**src/rtl/wb_pkg.sv**
```systemverilog
// Shared types and constants for the writeback stage: state encoding, flag bit, size codes, uop payload.
package wb_pkg;

  localparam int unsigned XLEN   = 32;
  localparam int unsigned REG_W  = 3;
  localparam int unsigned SIZE_W = 2;
  localparam int unsigned ZF_BIT = 6;

  localparam logic [SIZE_W-1:0] SZ8  = 2'd0;
  localparam logic [SIZE_W-1:0] SZ16 = 2'd1;
  localparam logic [SIZE_W-1:0] SZ32 = 2'd2;

  typedef enum logic [1:0] {
    IDLE    = 2'd0,
    RETIRE  = 2'd1,
    WAIT_DC = 2'd2
  } wb_state_e;

  // Contents of the EX/WB latches
  typedef struct packed {
    logic              v;
    logic [XLEN-1:0]   neip;
    logic [SIZE_W-1:0] size;
    logic              ld_gpr1;
    logic              ld_gpr2;
    logic              store;
    logic              repne;
    logic [XLEN-1:0]   res_a;
    logic [XLEN-1:0]   res_b;
    logic [XLEN-1:0]   flags;
    logic [REG_W-1:0]  dr1;
    logic [REG_W-1:0]  dr2;
    logic [XLEN-1:0]   addr;
  } wb_uop_t;

endpackage

```
**src/rtl/writeback_stage_if.sv**
```systemverilog
// Execute->writeback bundle plus the dcache store handshake.
interface writeback_stage_if;
  import wb_pkg::*;

  logic              WB_ld_latches;
  logic              WB_V_next;
  logic [XLEN-1:0]   WB_NEIP_next;
  logic [SIZE_W-1:0] WB_d2_datasize_all_next;
  logic              WB_ex_ld_gpr1_wb_next;
  logic              WB_ex_ld_gpr2_wb_next;
  logic              WB_ex_dcache_write_wb_next;
  logic              WB_d2_repne_wb_next;
  logic [XLEN-1:0]   WB_RESULT_A_next;
  logic [XLEN-1:0]   WB_RESULT_B_next;
  logic [XLEN-1:0]   WB_FLAGS_next;
  logic [REG_W-1:0]  WB_DR1_next;
  logic [REG_W-1:0]  WB_DR2_next;
  logic [XLEN-1:0]   WB_ADDRESS_next;
  logic              WB_stall;

  logic              dcache_wr_req;
  logic [XLEN-1:0]   dcache_wr_addr;
  logic [XLEN-1:0]   dcache_wr_data;
  logic [SIZE_W-1:0] dcache_wr_size;
  logic              dcache_wr_ready;

  modport master (
    output WB_ld_latches, WB_V_next, WB_NEIP_next, WB_d2_datasize_all_next,
           WB_ex_ld_gpr1_wb_next, WB_ex_ld_gpr2_wb_next, WB_ex_dcache_write_wb_next,
           WB_d2_repne_wb_next, WB_RESULT_A_next, WB_RESULT_B_next, WB_FLAGS_next,
           WB_DR1_next, WB_DR2_next, WB_ADDRESS_next, dcache_wr_ready,
    input  WB_stall, dcache_wr_req, dcache_wr_addr, dcache_wr_data, dcache_wr_size
  );

  modport slave (
    input  WB_ld_latches, WB_V_next, WB_NEIP_next, WB_d2_datasize_all_next,
           WB_ex_ld_gpr1_wb_next, WB_ex_ld_gpr2_wb_next, WB_ex_dcache_write_wb_next,
           WB_d2_repne_wb_next, WB_RESULT_A_next, WB_RESULT_B_next, WB_FLAGS_next,
           WB_DR1_next, WB_DR2_next, WB_ADDRESS_next, dcache_wr_ready,
    output WB_stall, dcache_wr_req, dcache_wr_addr, dcache_wr_data, dcache_wr_size
  );

endinterface

```
**src/rtl/wb_dcache_wr_ctrl.sv**
```systemverilog
// Stage sequencing: holds a store request until dcache ready, generates stall, latch enable and retire.
module wb_dcache_wr_ctrl
  import wb_pkg::*;
(
  input  logic clk,
  input  logic rst_n,
  input  logic ld_latches_i,
  input  logic v_next_i,
  input  logic store_next_i,
  input  logic wr_ready_i,
  output logic latch_en_c,
  output logic retire_c,
  output logic stall_c,
  output logic wr_req_o
);

  wb_state_e state_q, state_d;
  logic      wr_req_q;

  // A store retires in the cycle ready is seen, so stall drops in that same cycle
  always_comb begin
    state_d    = state_q;
    stall_c    = 1'b0;
    retire_c   = 1'b0;
    latch_en_c = 1'b0;
    case (state_q)
      IDLE:    state_d = IDLE;
      RETIRE:  retire_c = 1'b1;
      WAIT_DC: begin
        stall_c  = !wr_ready_i;
        retire_c = wr_ready_i;
      end
      default: state_d = IDLE;
    endcase
    latch_en_c = ld_latches_i && !stall_c;
    if (latch_en_c) begin
      if (!v_next_i)        state_d = IDLE;
      else if (store_next_i) state_d = WAIT_DC;
      else                  state_d = RETIRE;
    end else if (retire_c) begin
      state_d = IDLE;
    end
  end

  always_ff @(posedge clk or negedge rst_n) begin
    if (!rst_n) begin
      state_q  <= IDLE;
      wr_req_q <= 1'b0;
    end else begin
      state_q  <= state_d;
      wr_req_q <= (state_d == WAIT_DC);
    end
  end

  assign wr_req_o = wr_req_q;

endmodule

```
**src/rtl/writeback_stage.sv**
```systemverilog
// Final pipeline stage: EX/WB latches, retire decode, REPNE termination and retired-uop counter.
module writeback_stage
  import wb_pkg::wb_uop_t, wb_pkg::XLEN, wb_pkg::REG_W, wb_pkg::SIZE_W;
#(
  parameter int unsigned ZF_BIT = wb_pkg::ZF_BIT,
  parameter int unsigned CNT_W  = 32
) (
  input  logic               CLK,
  input  logic               CLR,
  writeback_stage_if.slave   wb,
  output logic               gpr1_we,
  output logic               gpr2_we,
  output logic [REG_W-1:0]   gpr1_sel,
  output logic [REG_W-1:0]   gpr2_sel,
  output logic [XLEN-1:0]    gpr1_data,
  output logic [XLEN-1:0]    gpr2_data,
  output logic [SIZE_W-1:0]  gpr_size,
  output logic               flags_we,
  output logic [XLEN-1:0]    flags_data,
  output logic               eip_we,
  output logic [XLEN-1:0]    eip_data,
  output logic               wb_repne_terminate_all,
  output logic [CNT_W-1:0]   retire_count
);

  wb_uop_t          uop_q, uop_d, uop_next;
  logic [CNT_W-1:0] cnt_q, cnt_d;
  logic             latch_en, retire, wr_req, retire_v;
  logic             collide, repne_done;

  wb_dcache_wr_ctrl u_dc_ctrl (
    .clk          (CLK),
    .rst_n        (CLR),
    .ld_latches_i (wb.WB_ld_latches),
    .v_next_i     (wb.WB_V_next),
    .store_next_i (wb.WB_ex_dcache_write_wb_next),
    .wr_ready_i   (wb.dcache_wr_ready),
    .latch_en_c   (latch_en),
    .retire_c     (retire),
    .stall_c      (wb.WB_stall),
    .wr_req_o     (wr_req)
  );

  always_comb begin
    uop_next         = '0;
    uop_next.v       = wb.WB_V_next;
    uop_next.neip    = wb.WB_NEIP_next;
    uop_next.size    = wb.WB_d2_datasize_all_next;
    uop_next.ld_gpr1 = wb.WB_ex_ld_gpr1_wb_next;
    uop_next.ld_gpr2 = wb.WB_ex_ld_gpr2_wb_next;
    uop_next.store   = wb.WB_ex_dcache_write_wb_next;
    uop_next.repne   = wb.WB_d2_repne_wb_next;
    uop_next.res_a   = wb.WB_RESULT_A_next;
    uop_next.res_b   = wb.WB_RESULT_B_next;
    uop_next.flags   = wb.WB_FLAGS_next;
    uop_next.dr1     = wb.WB_DR1_next;
    uop_next.dr2     = wb.WB_DR2_next;
    uop_next.addr    = wb.WB_ADDRESS_next;
  end

  assign uop_d = latch_en ? uop_next : uop_q;

  // Retire is all-or-nothing; a same-register double write keeps only GPR1
  assign retire_v   = retire && uop_q.v;
  assign collide    = uop_q.ld_gpr1 && uop_q.ld_gpr2 && (uop_q.dr1 == uop_q.dr2);
  assign repne_done = uop_q.repne && ((uop_q.res_b == '0) || uop_q.flags[ZF_BIT]);
  assign cnt_d      = cnt_q + CNT_W'(retire_v);

  always_ff @(posedge CLK or negedge CLR) begin
    if (!CLR) begin
      uop_q <= '0;
      cnt_q <= '0;
    end else begin
      uop_q <= uop_d;
      cnt_q <= cnt_d;
    end
  end

  assign gpr1_we                = retire_v && uop_q.ld_gpr1;
  assign gpr2_we                = retire_v && uop_q.ld_gpr2 && !collide;
  assign flags_we               = retire_v;
  assign eip_we                 = retire_v && (!uop_q.repne || repne_done);
  assign wb_repne_terminate_all = retire_v && repne_done;

  assign gpr1_sel   = uop_q.dr1;
  assign gpr2_sel   = uop_q.dr2;
  assign gpr1_data  = uop_q.res_a;
  assign gpr2_data  = uop_q.res_b;
  assign gpr_size   = uop_q.size;
  assign flags_data = uop_q.flags;
  assign eip_data   = uop_q.neip;

  assign wb.dcache_wr_req  = wr_req && uop_q.store;
  assign wb.dcache_wr_addr = uop_q.addr;
  assign wb.dcache_wr_data = uop_q.res_a;
  assign wb.dcache_wr_size = uop_q.size;

  assign retire_count = cnt_q;

endmodule
```
**src/flat_wrapper.sv**
```systemverilog
// flat-port wrapper written by rule: the top's interface ports become plain ports
module writeback_stage_flat import wb_pkg::wb_uop_t, wb_pkg::XLEN, wb_pkg::REG_W, wb_pkg::SIZE_W;
#(
  parameter int unsigned ZF_BIT = wb_pkg::ZF_BIT,
  parameter int unsigned CNT_W  = 32
)
  (CLK, CLR, gpr1_we, gpr2_we, gpr1_sel, gpr2_sel, gpr1_data, gpr2_data, gpr_size, flags_we, flags_data, eip_we, eip_data, wb_repne_terminate_all, retire_count, wb_WB_ld_latches, wb_WB_V_next, wb_WB_NEIP_next, wb_WB_d2_datasize_all_next, wb_WB_ex_ld_gpr1_wb_next, wb_WB_ex_ld_gpr2_wb_next, wb_WB_ex_dcache_write_wb_next, wb_WB_d2_repne_wb_next, wb_WB_RESULT_A_next, wb_WB_RESULT_B_next, wb_WB_FLAGS_next, wb_WB_DR1_next, wb_WB_DR2_next, wb_WB_ADDRESS_next, wb_dcache_wr_ready, wb_WB_stall, wb_dcache_wr_req, wb_dcache_wr_addr, wb_dcache_wr_data, wb_dcache_wr_size);
  writeback_stage_if wb_i ();
  input  logic CLK;
  input  logic CLR;
  output logic gpr1_we;
  output logic gpr2_we;
  output logic [REG_W-1:0] gpr1_sel;
  output logic [REG_W-1:0] gpr2_sel;
  output logic [XLEN-1:0] gpr1_data;
  output logic [XLEN-1:0] gpr2_data;
  output logic [SIZE_W-1:0] gpr_size;
  output logic flags_we;
  output logic [XLEN-1:0] flags_data;
  output logic eip_we;
  output logic [XLEN-1:0] eip_data;
  output logic wb_repne_terminate_all;
  output logic [CNT_W-1:0] retire_count;
  input wire logic [$bits(wb_i.WB_ld_latches)-1:0] wb_WB_ld_latches;
  input wire logic [$bits(wb_i.WB_V_next)-1:0] wb_WB_V_next;
  input wire logic [$bits(wb_i.WB_NEIP_next)-1:0] wb_WB_NEIP_next;
  input wire logic [$bits(wb_i.WB_d2_datasize_all_next)-1:0] wb_WB_d2_datasize_all_next;
  input wire logic [$bits(wb_i.WB_ex_ld_gpr1_wb_next)-1:0] wb_WB_ex_ld_gpr1_wb_next;
  input wire logic [$bits(wb_i.WB_ex_ld_gpr2_wb_next)-1:0] wb_WB_ex_ld_gpr2_wb_next;
  input wire logic [$bits(wb_i.WB_ex_dcache_write_wb_next)-1:0] wb_WB_ex_dcache_write_wb_next;
  input wire logic [$bits(wb_i.WB_d2_repne_wb_next)-1:0] wb_WB_d2_repne_wb_next;
  input wire logic [$bits(wb_i.WB_RESULT_A_next)-1:0] wb_WB_RESULT_A_next;
  input wire logic [$bits(wb_i.WB_RESULT_B_next)-1:0] wb_WB_RESULT_B_next;
  input wire logic [$bits(wb_i.WB_FLAGS_next)-1:0] wb_WB_FLAGS_next;
  input wire logic [$bits(wb_i.WB_DR1_next)-1:0] wb_WB_DR1_next;
  input wire logic [$bits(wb_i.WB_DR2_next)-1:0] wb_WB_DR2_next;
  input wire logic [$bits(wb_i.WB_ADDRESS_next)-1:0] wb_WB_ADDRESS_next;
  input wire logic [$bits(wb_i.dcache_wr_ready)-1:0] wb_dcache_wr_ready;
  output wire logic [$bits(wb_i.WB_stall)-1:0] wb_WB_stall;
  output wire logic [$bits(wb_i.dcache_wr_req)-1:0] wb_dcache_wr_req;
  output wire logic [$bits(wb_i.dcache_wr_addr)-1:0] wb_dcache_wr_addr;
  output wire logic [$bits(wb_i.dcache_wr_data)-1:0] wb_dcache_wr_data;
  output wire logic [$bits(wb_i.dcache_wr_size)-1:0] wb_dcache_wr_size;
  assign wb_i.WB_ld_latches = wb_WB_ld_latches;
  assign wb_i.WB_V_next = wb_WB_V_next;
  assign wb_i.WB_NEIP_next = wb_WB_NEIP_next;
  assign wb_i.WB_d2_datasize_all_next = wb_WB_d2_datasize_all_next;
  assign wb_i.WB_ex_ld_gpr1_wb_next = wb_WB_ex_ld_gpr1_wb_next;
  assign wb_i.WB_ex_ld_gpr2_wb_next = wb_WB_ex_ld_gpr2_wb_next;
  assign wb_i.WB_ex_dcache_write_wb_next = wb_WB_ex_dcache_write_wb_next;
  assign wb_i.WB_d2_repne_wb_next = wb_WB_d2_repne_wb_next;
  assign wb_i.WB_RESULT_A_next = wb_WB_RESULT_A_next;
  assign wb_i.WB_RESULT_B_next = wb_WB_RESULT_B_next;
  assign wb_i.WB_FLAGS_next = wb_WB_FLAGS_next;
  assign wb_i.WB_DR1_next = wb_WB_DR1_next;
  assign wb_i.WB_DR2_next = wb_WB_DR2_next;
  assign wb_i.WB_ADDRESS_next = wb_WB_ADDRESS_next;
  assign wb_i.dcache_wr_ready = wb_dcache_wr_ready;
  assign wb_WB_stall = wb_i.WB_stall;
  assign wb_dcache_wr_req = wb_i.dcache_wr_req;
  assign wb_dcache_wr_addr = wb_i.dcache_wr_addr;
  assign wb_dcache_wr_data = wb_i.dcache_wr_data;
  assign wb_dcache_wr_size = wb_i.dcache_wr_size;
  writeback_stage #(.ZF_BIT(ZF_BIT), .CNT_W(CNT_W)) u_core (.CLK(CLK), .CLR(CLR), .wb(wb_i), .gpr1_we(gpr1_we), .gpr2_we(gpr2_we), .gpr1_sel(gpr1_sel), .gpr2_sel(gpr2_sel), .gpr1_data(gpr1_data), .gpr2_data(gpr2_data), .gpr_size(gpr_size), .flags_we(flags_we), .flags_data(flags_data), .eip_we(eip_we), .eip_data(eip_data), .wb_repne_terminate_all(wb_repne_terminate_all), .retire_count(retire_count));
endmodule
```
**config.mk**
```make
export PLATFORM = asap7
export DESIGN_NAME = writeback_stage_flat
export DESIGN_NICKNAME = d
export VERILOG_FILES = /design/src/rtl/wb_pkg.sv /design/src/rtl/writeback_stage_if.sv /design/src/rtl/wb_dcache_wr_ctrl.sv /design/src/rtl/writeback_stage.sv /design/src/flat_wrapper.sv
export SDC_FILE = /design/constraint.sdc
export NUM_CORES = 1
export LEC_CHECK = 0
export ABC_AREA = 1
export BUFFER_PORTS_ARGS = -buffer_cell BUFx4_ASAP7_75t_R
export CORE_ASPECT_RATIO = 0.6
export CORE_MARGIN = 2
export CORE_UTILIZATION = 47
export CORNER = TC
export DETAILED_ROUTE_END_ITERATION = 6
export GPL_ROUTABILITY_DRIVEN = 0
export PLACE_DENSITY = 0.79
export SETUP_SLACK_MARGIN = 10.0
export SYNTH_ARGS = -nofsm -noshare
export SYNTH_HDL_FRONTEND = slang
export SYNTH_HIERARCHICAL = 1
export SYNTH_MINIMUM_KEEP_SIZE = 0
export SYNTH_SLANG_ARGS = --single-unit
```
**constraint.sdc**
```tcl
# times in ps, capacitances in fF
create_clock -name CLK -period 270 [get_ports CLK]
set_input_delay 13.5 -clock CLK [delete_from_list [all_inputs] [get_ports CLK]]
set_output_delay 13.5 -clock CLK [all_outputs]
set_load 3 [all_outputs]
```
**asap7_excerpts/config.mk**
```make
# From asap7/config.mk (excerpt)
# The design's config.mk overrides what is set with ?=.
export DONT_USE_CELLS          = *x1p*_ASAP7* *xp*_ASAP7*
export DONT_USE_CELLS          += SDF* ICG*
export PLACE_DENSITY ?= 0.60
export MIN_ROUTING_LAYER       ?= M2
export MIN_CLK_ROUTING_LAYER   ?= M4
export MAX_ROUTING_LAYER       ?= M7
```
**asap7_excerpts/tech.lef**
```lef
# From asap7/lef/asap7_tech_1x_201209.lef (excerpt)
LAYER M2
  TYPE ROUTING ;
  DIRECTION HORIZONTAL ;
  WIDTH 0.018 ;
  PITCH 0.045 0.036 ;
END M2
LAYER M3
  TYPE ROUTING ;
  DIRECTION VERTICAL ;
  PITCH 0.036 ;
  WIDTH 0.018 ;
END M3
LAYER M4
  TYPE ROUTING ;
  DIRECTION HORIZONTAL ;
  PITCH 0.048 ;
  WIDTH 0.024 ;
END M4
LAYER M5
  TYPE ROUTING ;
  DIRECTION VERTICAL ;
  PITCH 0.048 ;
  WIDTH 0.024 ;
END M5
LAYER M6
  TYPE ROUTING ;
  DIRECTION HORIZONTAL ;
  PITCH 0.064 ;
  WIDTH 0.032 ;
END M6
LAYER M7
  TYPE ROUTING ;
  DIRECTION VERTICAL ;
  PITCH 0.064 ;
  WIDTH 0.032 ;
  TYPE ROUTING ;
  DIRECTION VERTICAL ;
END M7
# From asap7/lef/asap7sc7p5t_28_R_1x_220121a.lef (excerpt)
SITE asap7sc7p5t
  CLASS CORE ;
  SIZE 0.054 BY 0.270 ;
END asap7sc7p5t
```
**asap7_excerpts/setRC.tcl**
```tcl
# From asap7/setRC.tcl (excerpt)
# Resistance in kohm and capacitance in fF, per um of wire. Final timing uses extracted values instead.
set_layer_rc -layer M2 -resistance 4.62311E-02 -capacitance 1.84542E-01
set_layer_rc -layer M3 -resistance 3.63251E-02 -capacitance 1.53955E-01
set_layer_rc -layer M4 -resistance 2.03083E-02 -capacitance 1.89434E-01
set_layer_rc -layer M5 -resistance 1.93005E-02 -capacitance 1.71593E-01
set_layer_rc -layer M6 -resistance 1.18619E-02 -capacitance 1.76146E-01
set_layer_rc -layer M7 -resistance 1.25311E-02 -capacitance 1.47030E-01
set_wire_rc -signal -resistance 3.23151E-02 -capacitance 1.73323E-01
set_wire_rc -clock -resistance 5.13971E-02 -capacitance 1.44549E-01
```
**asap7_excerpts/cells.lib**
```liberty
/* Parts of the Liberty data used for synthesis and timing (excerpt, values as in the source). It
   holds, for a selection of cell families, the type with the most instances after synthesis (run
   1). Some cells of the worst setup path after synthesis (run 1) are included. Delay tables are
   given for some arcs of that path. Where several tables fit an arc's edges, the slowest sets its
   delay; tables that set no delay on this path are left out. Units and nominal conditions, the same
   in each file, are given once. Other cells, attributes and tables are omitted. */
/* asap7/lib/NLDM/asap7sc7p5t_INVBUF_RVT_TT_nldm_220122.lib.gz */
library (asap7sc7p5t_INVBUF_RVT_TT_nldm_211120) {
  delay_model : table_lookup;
  capacitive_load_unit (1,ff);
  leakage_power_unit : "1pW";
  time_unit : "1ps";
  voltage_unit : "1V";
  nom_temperature : 25;
  nom_voltage : 0.7;
  operating_conditions (PVT_0P7V_25C) {
    process : 1;
    temperature : 25;
    voltage : 0.7;
  }
  cell (BUFx2_ASAP7_75t_R) {
    area : 0.0729;
    leakage_power () {
      value : 136.426;
    }
    pin (Y) {
      direction : output;
      function : "A";
    }
    pin (A) {
      direction : input;
      capacitance : 0.534279;
    }
  }
  cell (INVx1_ASAP7_75t_R) {
    area : 0.04374;
    leakage_power () {
      value : 51.1588;
    }
    pin (Y) {
      direction : output;
      function : "!A";
    }
    pin (A) {
      direction : input;
      capacitance : 0.619928;
    }
  }
}
/* asap7/lib/NLDM/asap7sc7p5t_SEQ_RVT_TT_nldm_220123.lib */
library (asap7sc7p5t_SEQ_RVT_TT_nldm_220123) {
  cell (DFFASRHQNx1_ASAP7_75t_R) {
    area : 0.37908;
    leakage_power () {
      value : 288.555;
    }
    pin (QN) {
      direction : output;
      function : "IQN";
    }
    pin (CLK) {
      direction : input;
      capacitance : 0.462899;
    }
    pin (D) {
      direction : input;
      capacitance : 0.561679;
    }
    pin (RESETN) {
      direction : input;
      capacitance : 0.73979;
    }
    pin (SETN) {
      direction : input;
      capacitance : 1.07945;
    }
    ff (IQN,IQNN) {
      clear : "!SETN";
      clocked_on : "CLK";
      next_state : "!D";
      preset : "!RESETN";
    }
  }
}
/* asap7/lib/NLDM/asap7sc7p5t_SIMPLE_RVT_TT_nldm_211120.lib.gz */
library (asap7sc7p5t_SIMPLE_RVT_TT_nldm_211120) {
  lu_table_template (delay_template_7x7_x1) {
    variable_1 : input_net_transition;
    variable_2 : total_output_net_capacitance;
  }
  cell (NOR2x1_ASAP7_75t_R) {
    area : 0.08748;
    leakage_power () {
      value : 82.0628;
    }
    pin (Y) {
      direction : output;
      function : "(!A * !B)";
    }
    pin (A) {
      direction : input;
      capacitance : 1.00136;
    }
    pin (B) {
      direction : input;
      capacitance : 1.01718;
    }
  }
  cell (NOR3x2_ASAP7_75t_R) {
    area : 0.2916;
    pin (Y) {
      direction : output;
      function : "(!A * !B * !C)";
      timing () {
        related_pin : "A";
        timing_sense : negative_unate;
        timing_type : combinational;
        cell_fall (delay_template_7x7_x1) {
          index_1 ("5, 10, 20, 40, 80, 160, 320");
          index_2 ("1.44, 2.88, 5.76, 11.52, 23.04, 46.08, 92.16");
          values ( \
            "8.83615, 11.4128, 16.3518, 25.8655, 44.7261, 82.3304, 157.465", \
            "10.4638, 13.0369, 18.1001, 27.6019, 46.519, 84.1647, 159.262", \
            "13.3679, 16.4312, 21.3697, 31.0792, 50.1119, 87.71, 162.707", \
            "17.2915, 21.3755, 27.9257, 37.9333, 56.8102, 94.3126, 169.571", \
            "22.9171, 28.3242, 36.9405, 50.3461, 71.2372, 109.083, 184.004", \
            "30.9078, 38.1188, 50.0055, 68.4342, 95.9335, 138.073, 212.95", \
            "42.6515, 52.3151, 68.0381, 93.0648, 130.602, 186.566, 270.593" \
          );
        }
      }
    }
    pin (A) {
      direction : input;
      capacitance : 2.66285;
    }
    pin (B) {
      direction : input;
      capacitance : 2.60414;
    }
    pin (C) {
      direction : input;
      capacitance : 2.40228;
    }
  }
  cell (XOR2x2_ASAP7_75t_R) {
    area : 0.16038;
    pin (Y) {
      direction : output;
      function : "(A * !B) + (!A * B)";
      timing () {
        related_pin : "A";
        timing_sense : negative_unate;
        timing_type : combinational;
        when : "B";
        cell_rise (delay_template_7x7_x1) {
          index_1 ("5, 10, 20, 40, 80, 160, 320");
          index_2 ("1.44, 2.88, 5.76, 11.52, 23.04, 46.08, 92.16");
          values ( \
            "32.1664, 35.9781, 42.4961, 54.3811, 77.389, 123.055, 214.219", \
            "33.7981, 37.603, 44.1245, 56.008, 79.0165, 124.686, 215.851", \
            "37.0541, 40.8184, 47.3287, 59.2474, 82.2672, 127.932, 219.091", \
            "42.2355, 46.0374, 52.5525, 64.4496, 87.4534, 133.127, 224.293", \
            "49.7168, 53.4988, 60.0022, 71.8853, 94.9062, 140.581, 231.742", \
            "60.4818, 64.2792, 70.7983, 82.6947, 105.759, 151.316, 242.581", \
            "75.8531, 79.6903, 86.2592, 98.2232, 121.258, 166.924, 257.978" \
          );
        }
      }
    }
    pin (A) {
      direction : input;
      capacitance : 0.920837;
    }
    pin (B) {
      direction : input;
      capacitance : 0.972031;
    }
  }
}
```
Use of the excerpt's cells after synthesis (run 1)
cells by type
  library cell      number  area of all instances (µm²)
  BUFx2             241     17.569
  INVx1             217     9.492
  NOR2x1            215     18.808
  DFFASRHQNx1       207     78.470
  XOR2x2            26      4.170
  NOR3x2            5       1.458
  other types (20)  277     26.273
  total             1188    156.239

Cell delays on the worst setup path before layout (run 1)
OpenSTA, ideal clock, no wires.

launch
  path type = flip-flop to flip-flop
  clock arrival at the launching flip-flop = 0.0 ps

arc by arc
  library cell  timing arc  transitions   input transition (ps)  output load (fF)  cell delay (ps)  output arrival (ps)
  DFFASRHQNx1   CLK -> QN   rise -> fall  0.0                    5.69              78.6             78.6
  NAND2x1       A -> Y      fall -> rise  56.0                   1.25              27.9             106.5
  OAI21x1       B -> Y      rise -> fall  28.8                   3.61              24.1             130.6
  INVx3         A -> Y      fall -> rise  30.8                   4.71              18.4             149.0
  NOR2x2        B -> Y      rise -> fall  21.4                   5.44              19.9             168.9
  NAND2x2       B -> Y      fall -> rise  36.7                   3.68              23.7             192.6
  NOR3x2        A -> Y      rise -> fall  27.0                   7.24              26.2             218.8
  NAND2x2       B -> Y      fall -> rise  37.9                   2.87              22.0             240.8
  NOR2x1        B -> Y      rise -> fall  23.9                   0.92              13.3             254.1
  XOR2x2        A -> Y      fall -> rise  13.1                   0.56              32.5             286.6

end of the path
  data arrival time = 286.6 ps
  required time = 251.1 ps
  slack = -35.6 ps

==> out/qor.csv, run 1 <==
stage,metric,value,unit
status,status,finished with violations,
status,failing checks,setup timing,
synth,"FF+latch count, synth",207,
clock_tree,root buf cell,BUFx8,
synth,Cells after Synth,1188,
die,Die W,27.5,um
worst_setup_path,Worst Path Max Fanout,3,
drt,Final ANT Viol Nets,0,
timing,fin crit period,344,ps
synth,synthesized area per cell,0.132,um2
clock_tree,CTS tree,built,
place,Port Buffer Count,417,
drt,drt first-iter violations,410,
cells_and_area,multi-input logic area,54.3,um2
power_and_ir_drop,Leak Pwr,0.215,uW
min_path,worst min path class,in -> reg,
power_and_ir_drop,Pwr Density,10500,nW/um2
timing,worst slew pin tran,231,ps
clock_tree,CTS Buffer Depth,3,
place,DP Area,199,um2
grt,vias in the first global route,13046,
synth,Syn. warnings,34,
clock_tree,H-Tree Depth,1,
synth,"Seq/Total Area, Yosys",0.502,
grt,M3 global-route usage,0.259,
power_and_ir_drop,Worst VDD drop,5.65,mV
drt,routed length per instance,2.63,um
cells_and_area,flip-flop and latch area,78.5,um2
synth,synth unique cells,26,
place,Place WS,-36.9,ps
die,Rows,51,
drt,drt pass-1 iters,4,
timing,RSZ-0062 raised after global routing,true,
drt,final wirelength,6140,um
grt,M4 Usage GRT,0.0562,
cells_and_area,Layout Utilization,0.807,
worst_setup_path,crit end category,output port,
clock_tree,clock-pin slew on the worst setup and hold paths,19,ps
die,die area,499,um2
clock_tree,total CTS buffers,12,
clock_tree,# clock sinks,207,
drt,Via density,6.50,
timing,Final setup viols,209,
timing,Rel. slew slack,0.279,
timing,Max Clk Rate,2910,MHz
timing,fin crit share,1.27,
clock_tree,latest clock arrival within the worst-skew pair,81,ps
die,Vert. Die Dim,18.1,um
worst_setup_path,Setup Crit Path Kind,reg -> out,
timing,max-slew violation count,0,
drt,Residual DRC,0,
drt,Vias,15147,
power_and_ir_drop,overall power,2720,uW
worst_setup_path,critical path arrival,330,ps
grt,M2 Usage GRT,0.245,
job,max-cap violations,0,
timing,Max Clock Skew,6.90,ps
cells_and_area,n_diodes,0,
die,Initial Utilization,0.484,
synth,Post-Syn Area,156,um2
worst_setup_path,WP data required,257,ps
synth,Synth top area share,0.502,
synth,largest area contributor in the netlist,DFFASRHQNx1,
grt,global route overflow,0,
timing,Fin. Hold Viols,0,
grt,largest net degree at the start of global routing,50,
worst_setup_path,crit start category,register,
cells_and_area,Finished Cell Area,260,um2
die,Core ar.,323,um2
timing,final worst slack,-73.7,ps
grt,gr busiest metal,M3,
grt,global-route wire length before repair,7720,um
die,IO Pins,418,
cells_and_area,area grow syn2layout,66.6,%
cells_and_area,share of post-route cells with drive strength above 1,0.539,
grt,Total GRT Usage,0.123,
cells_and_area,Layout Nets,2400,
synth,dominant cells by area after synthesis,"DFFASRHQNx1 50%, NOR2x1 12%, BUFx2 11%, AO21x1 9.8%, INVx1 6.1%",
cells_and_area,FILL cells,1057,
place,post-DP HPWL,3440,um
registers in the layout (all words and copies together) (netlist names):
register                  flops
u_core/eip_data              32
u_core/flags_data            32
u_core/gpr1_data             32
u_core/gpr2_data             32
u_core/retire_count          32
u_core/wb.dcache_wr_addr     32
u_core/uop_q                  5
u_core/gpr1_sel               3
u_core/gpr2_sel               3
u_core/gpr_size               2
u_core/u_dc_ctrl/state_q      2
kinds of logic (layout without fill, tap and decap cells):
kind of cell | after synthesis | count (layout) | share of synthesized area
XOR/XNOR | 26 | 26 | 0.0267
flip-flops | 207 | 207 | 0.502
AND/OR/NAND/NOR | 303 | 303 | 0.188
AO/OA/AOI/OAI | 187 | 187 | 0.107
buffers and inverters | 463 | 1299 | 0.176
other | 2 | 207 | 0.000560
critical path, stage by stage (launching register included):
cell         delay [ps]
DFFASRHQNx1          83
INVx4                15
NAND2x2              13
OAI21x1              19
INVx3                11
BUFx6f               17
NOR2x2               10
BUFx6f               23
OA211x2              36
BUFx6f               20
cell usage after synthesis:
cell         number
INVx3             1
NOR2x2            4
OAI21x1           4
AO21x1          175
AO22x1            1
NAND3x1          12
DFFASRHQNx1     207
NAND2x1          31
OA211x2           1
AND4x1            8
NAND2x2           6
TIEHIx1           2
OR4x1             1
INVx4             2
NOR3x2            5
INVx2             2
NOR3x1            4
AOI21x1           3
AND3x1            9
OA21x2            3
XOR2x2           26
AND2x2            7
NOR2x1          215
INVx1           217
OR3x1             1
BUFx2           241
metrics by stage:
stage	setup TNS, ps	hold slack [ps]	instances
after floorplan	-341	-7.66	1393
after global placement	-407	35.1	1714
after detailed placement	-575	35.6	1714
after CTS	-2540	-9.41	2154
after global routing	-8723	0.505	2331
final	-7707	4.40	2331
cell usage in the layout, fill, tap and decap left out:
cell type	instances
OAI21x1	4
OR4x1	1
AO21x1	175
BUFx24	1
NOR2x1	156
AO22x1	1
BUFx4f	10
XOR2x2	26
AND2x2	7
NAND2x1	27
NAND3x2	1
BUFx2	529
BUFx3	35
AND4x1	8
NOR2x2	63
INVx4	2
INVx1	216
OA211x2	1
INVx3	1
BUFx8	5
BUFx4	411
INVx2	3
BUFx5	1
NOR3x1	2
NOR3x2	7
BUFx16f	15
DFFASRHQNx1	207
BUFx10	2
NAND2x2	10
OA21x2	3
NAND3x1	11
AND3x1	9
TIEHIx1	207
OR3x1	1
AOI21x1	3
BUFx6f	31
BUFx12f	37
power breakdown:
group / switching (uW) / internal [uW]
Combinational: 503 / 571
Clock: 321 / 360
Sequential: 121 / 845
metal layers:
layer / vias up / wire length (um) / part of all wire
M1: 5196 / - / -
M2: 7996 / 1750 / 0.29
M3: 1647 / 3110 / 0.51
M4: 304 / 926 / 0.15
M5: 4 / 346 / 0.056
M6: 0 / 4 / 0.00065
M7: - / 0 / 0
worst paths after layout:
path / start / endpoint / slack [ps] / cells past startpoint
worst max-delay path: u_core/u_dc_ctrl/state_q[0]$_DFF_PN0_ / gpr2_we / -74 / 9
worst min-delay path: wb_WB_V_next / u_core/uop_q[172]$_DFFE_PN0P_ / 4 / 4
worst max register to register: u_core/u_dc_ctrl/state_q[0]$_DFF_PN0_ / u_core/retire_count[21]$_DFF_PN0_ / -71 / 13
worst min register to register: u_core/gpr1_data[7]$_DFFE_PN0P_ / u_core/gpr1_data[7]$_DFFE_PN0P_ / 75 / 2
max in group asynchronous: CLR / u_core/flags_data[18]$_DFFE_PN0P_ / 155 / 5
min in group asynchronous: CLR / u_core/gpr2_data[31]$_DFFE_PN0P_ / 9 / 5
cell type report:
| type | count | share of cell area |
|---|---|---|
| clock buffers | 20 | 0.0181 |
| inverters | 222 | 0.0379 |
| multi-input cells | 516 | 0.209 |
| flip-flops and latches | 207 | 0.301 |
| well taps | 102 | 0.0114 |
| tie cells | 207 | 0.0348 |
| repair buffers | 1057 | 0.388 |
timing repair:
item | 4_1_cts | 5_1_grt
hold buffers | 360 | 166
setup buffers | 32 | 15
pin swaps | 13 | 17
gates resized for setup | 169 | 26
hold endpoints to repair | 224 | 166
gates cloned | 28 | 3
setup endpoints to repair | 166 | 212
Note: power is estimated with default switching activity, not from simulation.
==> inputs of run 2 (changes only) <==
Settings changed: CORE_ASPECT_RATIO 0.6 to not set.
==> run 2 against run 1 <==
Setup slack improved by 0.10 ps. Critical path type unchanged. Largest cell class unchanged. Register-to-register slack about the same. Final cell count increased by 9.7%. The flow still finishes with violations (setup timing). Via count increased by 10%.
==> out/qor.csv, run 2 (synthesized netlist as in run 1, its figures left out) <==
stage,metric,value,unit
power_and_ir_drop,Leak Pwr,0.230,uW
worst_setup_path,Setup Crit Path Kind,reg -> out,
die,Die W,22.2,um
worst_setup_path,Worst Setup SP,u_core/u_dc_ctrl/state_q[0]$_DFF_PN0_,
worst_setup_path,CP dominant cell by count,BUFx6f,
timing,Max Clock Skew,6.07,ps
status,failing checks,setup timing,
drt,Via density,6.54,
die,Initial Utilization,0.483,
power_and_ir_drop,Worst VDD drop,3.98,mV
timing,Max Clk Rate,2910,MHz
drt,Final ANT Viol Nets,0,
worst_setup_path,critical path arrival,330,ps
power_and_ir_drop,Pwr Density,10500,nW/um2
cells_and_area,multi-input logic area,53.7,um2
die,Vert. Die Dim,22.2,um
min_path,hold_sp,wb_WB_V_next,
clock_tree,clock-pin slew on the worst setup and hold paths,16,ps
cells_and_area,Finished Cell Area,275,um2
grt,Total GRT Usage,0.119,
drt,Residual DRC,0,
die,IO Pins,418,
drt,drt first-iter violations,388,
drt,Vias,16723,
timing,Rel. slew slack,0.269,
timing,worst slew pin tran,234,ps
timing,fin crit period,344,ps
timing,RSZ-0062 raised after global routing,true,
timing,max-slew violation count,0,
cells_and_area,FILL cells,902,
cells_and_area,"leading cell type in the layout, fill and taps excluded",BUFx2,
clock_tree,latest clock arrival within the worst-skew pair,101,ps
clock_tree,CTS tree,built,
worst_setup_path,Critical R2R Launch,u_core/u_dc_ctrl/state_q[0]$_DFF_PN0_,
clock_tree,H-Tree Depth,1,
worst_setup_path,crit end category,output port,
job,max-cap violations,0,
cells_and_area,Layout Nets,2589,
die,die area,494,um2
clock_tree,CTS Buffer Depth,3,
timing,Final setup viols,209,
cells_and_area,Layout Utilization,0.852,
timing,fin crit share,1.27,
worst_setup_path,max incr delay on CP,80,ps
die,Core ar.,323,um2
grt,global-route wire length before repair,7580,um
min_path,worst min path class,in -> reg,
worst_setup_path,crit start category,register,
timing,Fin. Hold Viols,0,
grt,largest net degree at the start of global routing,60,
drt,drt pass-1 iters,4,
worst_setup_path,CP max stage cell,DFFASRHQNx1,
place,Port Buffer Count,417,
cells_and_area,n_diodes,0,
timing,final worst slack,-73.6,ps
cells_and_area,most frequent cells in the layout,"711 x BUFx2, 413 x BUFx4, 214 x INVx1",
grt,vias in the first global route,13104,
worst_setup_path,buffer and inverter count on the worst path,4,
clock_tree,# clock sinks,207,
status,status,finished with violations,
cells_and_area,flip-flop and latch area,78.5,um2
timing,post-route setup TNS,-10177,ps
die,Rows,66,
cells_and_area,area grow syn2layout,76.3,%
cells_and_area,share of post-route cells with drive strength above 1,0.571,
clock_tree,root buf cell,BUFx4,
place,post-DP HPWL,3250,um
drt,final wirelength,6920,um
worst_setup_path,Worst Path Max Fanout,3,
worst_setup_path,"CP delay by family, top",flip-flops,
place,DP Area,199,um2
worst_setup_path,WP data required,257,ps
grt,global route overflow,0,
worst_setup_path,crit-path cells,INVx4 > NAND2x2 > OAI21x1 > INVx3 > NOR2x2 > BUFx6f > OA211x2 > BUFx6f,
clock_tree,total CTS buffers,26,
drt,routed length per instance,2.71,um
==> run 2: changes by cell type in the layout (fill, tap and decap cells not counted), moves of 4 or more <==
cell,delta
BUFx8,+24
NOR2x2,-16
BUFx12f,-8
NOR2x1,+17
BUFx16f,-6
BUFx3,-5
BUFx2,+182
BUFx4f,-4
BUFx6f,+8
==> run 2: report_power, final <==
group / total, uW / leakage (uW) / internal, uW / switching, uW
Sequential: 968 / 0.0359 / 848 / 120
Combinational: 1140 / 0.185 / 606 / 532
Clock: 776 / 0.00837 / 436 / 340
==> run 2: layout make-up <==
| type | instances | area share |
|---|---|---|
| multi-input combinational | 517 | 0.195 |
| timing repair buffer | 1231 | 0.414 |
| clock buffer | 41 | 0.0229 |
| tap | 132 | 0.0140 |
| inverter | 222 | 0.0360 |
| sequential | 207 | 0.285 |
| tie | 207 | 0.0329 |
==> run 2: repair_timing <==
item / CTS / global route
hold endpoints to repair: 367 / 170
hold buffers: 367 / 337
gates resized for setup: 79 / 104
setup buffers: 21 / 21
setup endpoints to repair: 126 / 213
pin swaps: 14 / 14
gates cloned: 21 / 13
==> run 2: routing by layer <==
metal | part of all wire | track usage | wire, um | up-vias
M7 | 0 | 0 | 0 | -
M6 | 0 | 0 | 0 | 0
M5 | 0.054 | 0.0374 | 371 | 2
M4 | 0.18 | 0.0713 | 1250 | 339
M3 | 0.50 | 0.247 | 3470 | 2210
M2 | 0.26 | 0.227 | 1830 | 8591
M1 | - | - | - | 5581
==> run 2: final timing paths <==
path / end / slack (ps) / cells after the start
max: gpr2_we / -74 / 8
min: u_core/uop_q[172]$_DFFE_PN0P_ / 0.6 / 5
max reg2reg: u_core/eip_data[31]$_DFFE_PN0P_ / -71 / 12
min reg2reg: u_core/retire_count[31]$_DFF_PN0_ / 75 / 2
max in group asynchronous: u_core/wb.dcache_wr_addr[0]$_DFFE_PN0P_ / 134 / 6
min in group asynchronous: u_core/eip_data[13]$_DFFE_PN0P_ / 15 / 5
==> run 2: tightest hold or removal path, delay by kind of cell <==
kind / cells / cell delay, ps
buffers and inverters: 4 / 80
AO/OA/AOI/OAI: 1 / 20
==> run 2: through the flow <==
stage	hold slack (ps)	cells	power, uW	worst slack [ps]
after CTS	-27.9	2192	2660	-71.1
after floorplan	-7.66	1393	1500	-31.6
after detailed placement	29.9	1743	1760	-21.8
final	0.563	2557	2880	-73.6
after global placement	30.6	1743	1750	-16.3
after global routing	0.525	2557	2940	-85.2
==> inputs of run 3 (changes only) <==
Settings changed: CELL_PAD_IN_SITES_DETAIL_PLACEMENT set to 1, CELL_PAD_IN_SITES_GLOBAL_PLACEMENT set to 1, CORE_UTILIZATION 47 to 36.
==> run 3 against run 2 <==
The flow still finishes with violations (setup timing). Clock-buffer cell count rose by 3. Register-to-register slack got worse by 14 ps. Total power rose by 1.7%. Non-clock buffer count rose by 13. Global-route usage fell by 0.94 points. Flip-flop and latch count did not move. Maximum frequency fell by 3.3%. Largest power group unchanged. Hold slack improved by 9.1 ps.
==> out/qor.csv, run 3 (synthesized netlist as in run 1, its figures left out) <==
stage,metric,value,unit
status,status,finished with violations,
status,failing checks,setup timing,
timing,Fin. Hold Viols,0,
worst_setup_path,critical path arrival,435,ps
cells_and_area,n_diodes,0,
timing,fin crit share,1.32,
cells_and_area,area grow syn2layout,77.2,%
die,Vert. Die Dim,24.8,um
cells_and_area,Finished Cell Area,277,um2
worst_setup_path,CP dominant cell by count,BUFx6f,
place,DP Area,200,um2
cells_and_area,"leading cell type in the layout, fill and taps excluded",BUFx2,
worst_setup_path,crit start category,register,
clock_tree,root buf cell,BUFx4,
power_and_ir_drop,Leak Pwr,0.230,uW
min_path,worst min path class,in -> reg,
cells_and_area,Layout Nets,2601,
timing,final worst slack,-85.5,ps
grt,Total GRT Usage,0.110,
drt,final wirelength,8110,um
grt,global-route wire length before repair,8500,um
power_and_ir_drop,Pwr Density,10600,nW/um2
clock_tree,latest clock arrival within the worst-skew pair,100,ps
timing,post-route setup TNS,-13284,ps
drt,Final ANT Viol Nets,0,
cells_and_area,flip-flop and latch area,78.5,um2
grt,largest net degree at the start of global routing,80,
power_and_ir_drop,overall power,2930,uW
clock_tree,clock-pin slew on the worst setup and hold paths,17,ps
worst_setup_path,reg2reg end,u_core/flags_data[8]$_DFFE_PN0P_,
job,max-cap violations,0,
die,Initial Utilization,0.367,
grt,vias in the first global route,13630,
timing,worst slew pin tran,240,ps
worst_setup_path,crit-path cells,INVx4 > BUFx3 > BUFx6f > BUFx3 > NOR3x2 > BUFx6f > NOR2x2 > BUFx6f > BUFx6f > BUFx12f > BUFx12f > NOR2x1 > AO21x1,
die,Die W,24.8,um
place,Place WS,-31.6,ps
worst_setup_path,Critical R2R Launch,u_core/u_dc_ctrl/state_q[0]$_DFF_PN0_,
cells_and_area,multi-input logic area,52.4,um2
drt,routed length per instance,3.13,um
timing,fin crit period,356,ps
clock_tree,CTS tree,built,
worst_setup_path,crit end category,register,
timing,RSZ-0062 raised after global routing,true,
min_path,hold_sp,wb_WB_ADDRESS_next[5],
cells_and_area,most frequent cells in the layout,"717 x BUFx2, 414 x BUFx4, 214 x INVx1",
grt,global route overflow,0,
timing,Max Clk Rate,2810,MHz
clock_tree,total CTS buffers,26,
worst_setup_path,WP data required,350,ps
cells_and_area,share of post-route cells with drive strength above 1,0.566,
die,die area,617,um2
drt,Via density,6.48,
timing,Max Clock Skew,8.66,ps
worst_setup_path,Worst Path Max Fanout,8,
worst_setup_path,CP max stage cell,DFFASRHQNx1,
drt,Residual DRC,0,
worst_setup_path,R2R setup slack,-86,ps
die,Core ar.,426,um2
timing,max-slew violation count,0,
clock_tree,CTS Buffer Depth,3,
worst_setup_path,Setup Crit Path Kind,reg -> reg,
drt,drt pass-1 iters,4,
clock_tree,H-Tree Depth,1,
worst_setup_path,max incr delay on CP,81,ps
min_path,Hold Path End,u_core/wb.dcache_wr_addr[5]$_DFFE_PN0P_,
min_path,hold depth,6,
drt,Vias,16810,
die,Rows,76,
place,post-DP HPWL,3580,um
worst_setup_path,cells on worst reg2reg path,13,
cells_and_area,FILL cells,3368,
place,Port Buffer Count,417,
timing,Hold Slack,9.68,ps
die,IO Pins,418,
power_and_ir_drop,Worst VDD drop,4.37,mV
timing,Final setup viols,211,
drt,drt first-iter violations,359,
clock_tree,# clock sinks,207,
timing,Rel. slew slack,0.249,
## run 3: cell count changes in the layout (fill, tap and decap cells not counted), sizes merged
cell	delta
BUF	+16
INV	+2
NOR2	-1
## run 3: layout make-up
cell class                 instances  share of cell area
timing repair buffer            1244               0.419
sequential                       207               0.283
multi-input combinational        516               0.189
inverter                         222              0.0358
tie                              207              0.0327
clock buffer                      44              0.0233
tap                              152              0.0160
clock inverter                     2            0.000527
## run 3: metrics by stage
stage | instances | util
4_1_cts | 2226 | 0.573
2_1_floorplan | 1393 | -
5_1_grt | 2594 | 0.651
3_3_place_gp | 1770 | 0.471
3_5_place_dp | 1770 | 0.471
6_report | 2594 | 0.651
## run 3: report_power, final
part / total, uW / internal [uW] / switching [uW]
registers: 966 / 847 / 119
clock network: 807 / 444 / 363
logic: 1160 / 611 / 546
## run 3: how the worst max path moves through the flow
stage / from / end / depth (start not counted)
floorplan: u_core/u_dc_ctrl/state_q[0]$_DFF_PN0_ / u_core/retire_count[21]$_DFF_PN0_ / 10
global placement: u_core/u_dc_ctrl/state_q[0]$_DFF_PN0_ / u_core/retire_count[27]$_DFF_PN0_ / 9
detailed placement: u_core/u_dc_ctrl/state_q[0]$_DFF_PN0_ / u_core/retire_count[31]$_DFF_PN0_ / 10
CTS: u_core/u_dc_ctrl/state_q[0]$_DFF_PN0_ / gpr2_we / 8
global route: u_core/u_dc_ctrl/state_q[0]$_DFF_PN0_ / u_core/flags_data[8]$_DFFE_PN0P_ / 13
finish: u_core/u_dc_ctrl/state_q[0]$_DFF_PN0_ / u_core/flags_data[8]$_DFFE_PN0P_ / 13
## run 3: critical path: cells and delay by family (launching register included)
kind | cells | cell delay [ps]
flip-flops | 1 | 81
AO/OA/AOI/OAI | 1 | 21
buffers and inverters | 9 | 176
AND/OR/NAND/NOR | 3 | 46
## run 3: repair_timing
| item | CTS | global route |
|---|---|---|
| cloned | 21 | 22 |
| setup buffers | 19 | 16 |
| resized for setup | 108 | 78 |
| setup endpoints to repair | 145 | 214 |
| pin swaps | 15 | 17 |
| hold endpoints to repair | 382 | 167 |
| hold buffers | 372 | 334 |
## run 3: layer usage
layer / wire (um) / vias to the layer above / track usage
M2: 2420 / 9211 / 0.218
M1: - / 5611 / -
M6: 5 / 0 / 0
M3: 4140 / 1670 / 0.230
M4: 1140 / 314 / 0.0573
M5: 403 / 4 / 0.0307
M7: 0 / - / 0
